### src/rtl/usr_shift_ctrl.sv
// Controller sequencing a 4-bit universal shift register for serial tx/rx.
// Optional parity cycle enabled by defining USR_CTRL_PARITY_EN.
module usr_shift_ctrl (
  input  logic       clk,
  input  logic       rst,
  input  logic       cmd_valid,
  output logic       cmd_ready,
  input  logic       cmd_op,
  input  logic       cmd_dir,
  input  logic [3:0] cmd_data,
  input  logic       rx_bit,
  output logic       tx_bit,
  output logic       tx_en,
  output logic [1:0] usr_mode,
  output logic [3:0] usr_data_in,
  output logic       usr_serial_in,
  input  logic [3:0] usr_data_out,
  output logic       rsp_valid,
  output logic [3:0] rsp_data,
  output logic       rsp_err
);

  typedef enum logic [2:0] {
    S_IDLE,
    S_LOAD,
    S_SHIFT,
    S_PARITY,
    S_DONE
  } state_t;

  state_t     state_q, state_d;
  logic [1:0] cnt_q, cnt_d;
  logic       op_q, op_d;
  logic       dir_q, dir_d;
  logic [3:0] data_q, data_d;
`ifdef USR_CTRL_PARITY_EN
  logic       par_q, par_d;
`endif

  always_ff @(posedge clk or posedge rst) begin
    if (rst) begin
      state_q <= S_IDLE;
      cnt_q   <= 2'd0;
      op_q    <= 1'b0;
      dir_q   <= 1'b0;
      data_q  <= 4'd0;
`ifdef USR_CTRL_PARITY_EN
      par_q   <= 1'b0;
`endif
    end else begin
      state_q <= state_d;
      cnt_q   <= cnt_d;
      op_q    <= op_d;
      dir_q   <= dir_d;
      data_q  <= data_d;
`ifdef USR_CTRL_PARITY_EN
      par_q   <= par_d;
`endif
    end
  end

  always_comb begin
    state_d       = state_q;
    cnt_d         = cnt_q;
    op_d          = op_q;
    dir_d         = dir_q;
    data_d        = data_q;
`ifdef USR_CTRL_PARITY_EN
    par_d         = par_q;
`endif
    cmd_ready     = 1'b0;
    tx_bit        = 1'b1;
    tx_en         = 1'b0;
    usr_mode      = 2'b00;
    usr_data_in   = 4'd0;
    usr_serial_in = 1'b0;
    rsp_valid     = 1'b0;
    rsp_data      = 4'd0;
    rsp_err       = 1'b0;

    unique case (state_q)
      S_IDLE: begin
        cmd_ready = 1'b1;
        if (cmd_valid) begin
          op_d    = cmd_op;
          dir_d   = cmd_dir;
          data_d  = cmd_data;
          cnt_d   = 2'd0;
          state_d = cmd_op ? S_SHIFT : S_LOAD;
        end
      end
      S_LOAD: begin
        usr_mode    = 2'b11;
        usr_data_in = data_q;
        state_d     = S_SHIFT;
      end
      S_SHIFT: begin
        usr_mode = dir_q ? 2'b10 : 2'b01;
        cnt_d    = cnt_q + 2'd1;
        if (!op_q) begin
          tx_en  = 1'b1;
          tx_bit = dir_q ? usr_data_out[3] : usr_data_out[0];
        end else begin
          usr_serial_in = rx_bit;
        end
        if (cnt_q == 2'd3) begin
`ifdef USR_CTRL_PARITY_EN
          state_d = S_PARITY;
`else
          state_d = S_DONE;
`endif
        end
      end
      S_PARITY: begin
`ifdef USR_CTRL_PARITY_EN
        // Even parity over the word as originally commanded
        if (!op_q) begin
          tx_en  = 1'b1;
          tx_bit = ^data_q;
        end else begin
          par_d = rx_bit;
        end
        state_d = S_DONE;
`else
        state_d = S_IDLE;
`endif
      end
      S_DONE: begin
        rsp_valid = 1'b1;
        rsp_data  = usr_data_out;
`ifdef USR_CTRL_PARITY_EN
        rsp_err   = op_q & (par_q ^ (^usr_data_out));
`endif
        state_d   = S_IDLE;
      end
      default: state_d = S_IDLE;
    endcase
  end

endmodule

### config.mk
export PLATFORM = asap7
export DESIGN_NAME = usr_shift_ctrl
export DESIGN_NICKNAME = d
export VERILOG_FILES = /design/src/rtl/usr_shift_ctrl.sv
export SDC_FILE = /design/constraint.sdc
export NUM_CORES = 1
export LEC_CHECK = 0
export BUFFER_PORTS_ARGS = -buffer_cell BUFx2_ASAP7_75t_R
export CELL_PAD_IN_SITES_DETAIL_PLACEMENT = 0
export CELL_PAD_IN_SITES_GLOBAL_PLACEMENT = 2
export CORE_MARGIN = 1
export CORE_UTILIZATION = 26
export CORNER = TC
export DETAILED_ROUTE_END_ITERATION = 8
export HOLD_SLACK_MARGIN = 10.0
export PLACE_DENSITY = 0.76
export SLEW_MARGIN = 0
export SYNTH_ARGS = -nofsm -noshare
export SYNTH_HDL_FRONTEND = slang
export SYNTH_SLANG_ARGS = --single-unit
export TNS_END_PERCENT = 1
### constraint.sdc
# times in ps, capacitances in fF
create_clock -name clk -period 177 [get_ports clk]
set_input_delay 17.7 -clock clk [delete_from_list [all_inputs] [get_ports clk]]
set_output_delay 17.7 -clock clk [all_outputs]
set_load 2 [all_outputs]
==> results.cfg <==
[outcome]
status = finished, violations left
violations = setup timing

[worst_setup_path]
start_kind = flop
end_kind = output port
critPathMaxFanout = 3
crit_type = reg2out
path_delay_family = simple AND/OR/NAND/NOR gates
arrival_ps = 226
cp_slowest_stage_delay_ps = 68
crit_chain = AND2x2 -> AO21x1 -> OR5x1 -> BUFx3
cp_slowest_cell = DFFASRHQNx1
cp_data_required_time_ps = 159
crit_buf_inv = 1

[die]
initial_core_util_pct = 27.11
die_h_um = 8.120
rows = 22
die_area_um2 = 65.93
die_width_um = 8.120
pin_count = 30
core-area_um2 = 35.93

[finish]
nets = 151
area_delta_synth_final_pct = 62.43
antenna_cells = 0
final_util_pct = 44.03
layout-drive-gt1-share_pct = 65.44

[global_route]
grt_pass1_vias = 909
gr-usage-m3_pct = 8.441
grtUsagem2_pct = 8.072
grt_pass1_wl_um = 371
grt.busiest_layer = M3
globalRouteTotalUtil_pct = 4.337
grt-ovfl-total = 0
grt_max_degree = 12
grt_util_m4_pct = 2.809

[synthesis]
synth_ff_type = DFFASRHQNx1
syn-cell-area_um2 = 9.739
async_flop_share_pct = 100.0
synth_area_leaders = DFFASRHQNx1 43%, AND2x2 9.9%, INVx1 6.3%
post-synth-top-count-cell = INVx1
ys_seq_area_share_pct = 42.81
synth_area_per_cell_um2 = 0.1316
synth_top_area_share_pct = 42.81
synthCells = 74
yosysUniqueCellTypes = 21
synth-seq-cells = 11
synth_warnings = 1
synth_common_cells = 14 x INVx1, 11 x AND2x2, 11 x DFFASRHQNx1
yosysTopAreaCell = DFFASRHQNx1

[routing]
viasPerCell = 4.722
drc_errors = 0
dr.pass1.iters = 3
m4_length_um = 18
m3_length_um = 102
vias = 850
drt_iter0_markers = 9
m2Wirelength_um = 79
antenna_left = 0
routedWlPerCell_um = 1.206
routed_wl_um = 217

[sta]
worstMarginPinSlew_ps = 93.93
rsz0062_at_grt = yes
hold_viol = 0
min_period_ps = 243.6
setup-violations-final = 25
final.period_utilization_pct = 137.6
maxSlewHeadroom_pct = 70.65
slew_viol_final = 0
tns_ps = -1073
fin_ws_ps = -66.58
maxClockFrequency_ghz = 4.105
fin_worst_skew_ps = 3.595

[power]
powerDensity_nw_per_um2 = 31780
ir_drop_uv = 7260
leakage_nw = 13.31

[clock_tree]
insertion_delay_ps = 41
cts_root_buf = BUFx2
cts_tree = done
cts.sinks = 11
clkTransAtPathRegs_ps = 24
clock_path_buffers = 2
cts_made_buffers = 3
htree_levels = 1

[placed_design]
portBuffers = 28
place_congestion = 0.4890
dp_hpwl_um = 181.5

[hold_path]
hp-class = in2async

[job]
timing.max_cap.violations = 0
==> what timing repair did <==
item,4_1_cts,5_1_grt
pin swaps,5,3
setup endpoints to repair,25,26
setup buffers,0,0
resized for setup,11,0
hold buffers,8,1
endpoints found under the hold margin,18,1
==> metal layers <==
layer  vias to the layer above  part of all wire (%)
M7                           -                     0
M6                           0                     0
M5                           0                   7.8
M4                          21                   8.3
M3                          37                    47
M2                         442                    36
M1                         350                     -
==> layout by cell type (no fill, tap or decap), drive strengths merged <==
master	Yosys	final
BUF	3	55
INV	14	14
AND2	12	12
DFFASRHQN	11	11
TIEHI	1	11
OR2	6	6
AND3	6	6
OA21	5	5
AND4	4	4
AO21	4	4
NAND2	1	1
AO211	1	1
OR3	1	1
AOI21	1	1
AND5	1	1
AO221	1	1
OR5	1	1
TIELO	1	1
==> worst paths after layout <==
| kind | start | end | slack, ps | depth (start not counted) |
|---|---|---|---|---|
| setup / recovery | dir_q$_DFFE_PP0P_ | tx_bit | -67 | 4 |
| hold / removal | rst | data_q[1]$_DFFE_PP0P_ | 11 | 3 |
| setup reg to reg | state_q[1]$_DFFE_PP0P_ | data_q[2]$_DFFE_PP0P_ | -25 | 4 |
| hold reg to reg | op_q$_DFFE_PP0P_ | op_q$_DFFE_PP0P_ | 73 | 2 |
| max in group asynchronous | rst | data_q[2]$_DFFE_PP0P_ | 143 | 3 |
| min in group clk | cmd_data[3] | data_q[3]$_DFFE_PP0P_ | 13 | 3 |
==> cell type report <==
type                       instances  area (um2)
clock buffer                       4      0.4228
fill                             192       20.11
inverter                          14      0.6269
multi-input combinational         44       4.709
sequential                        11       4.170
tap                               44       1.283
tie                               12      0.5249
timing repair buffer              51       4.082
==> sequential cells by signal, summed over array words and instances, names as in the netlist <==
name,cells
cnt_q,2
data_q,4
dir_q,1
op_q,1
state_q,3
==> cell families after synthesis <==
| group | synth area share (%) |
|---|---|
| flops | 42.81 |
| compound gates | 13.92 |
| buf+inv | 10.03 |
| other cells | 0.8982 |
| simple gates | 32.34 |
==> report_power, final <==
group          leakage [nW]  internal (W)  switching (W)
Clock                 0.512     0.0000409      0.0000265
Sequential             1.94      0.000117      0.0000243
Combinational          10.9      0.000178       0.000116
Total                  13.3      0.000336       0.000166
==> tightest hold or removal path: stages <==
cell	delay (ps)
BUFx2	15
BUFx2	17
INVx1	38
==> per-stage QoR <==
| step | hold slack, ps | total power, W | cells | instance area (um2) | setup slack, ps |
|---|---|---|---|---|---|
| after floorplan | 19.30 | 0.0003263 | 84 | 10.26 | -12.77 |
| after global placement | 43.50 | 0.0004199 | 167 | 14.45 | -23.02 |
| after detailed placement | 44.12 | 0.0004216 | 167 | 14.45 | -23.16 |
| after CTS | 11.12 | 0.0005066 | 179 | 15.75 | -68.58 |
| after global routing | 10.02 | 0.0005214 | 180 | 15.82 | -75.16 |
| final | 11.00 | 0.0005027 | 180 | 15.82 | -66.58 |
No activity file was read; power rests on OpenSTA's default activity.
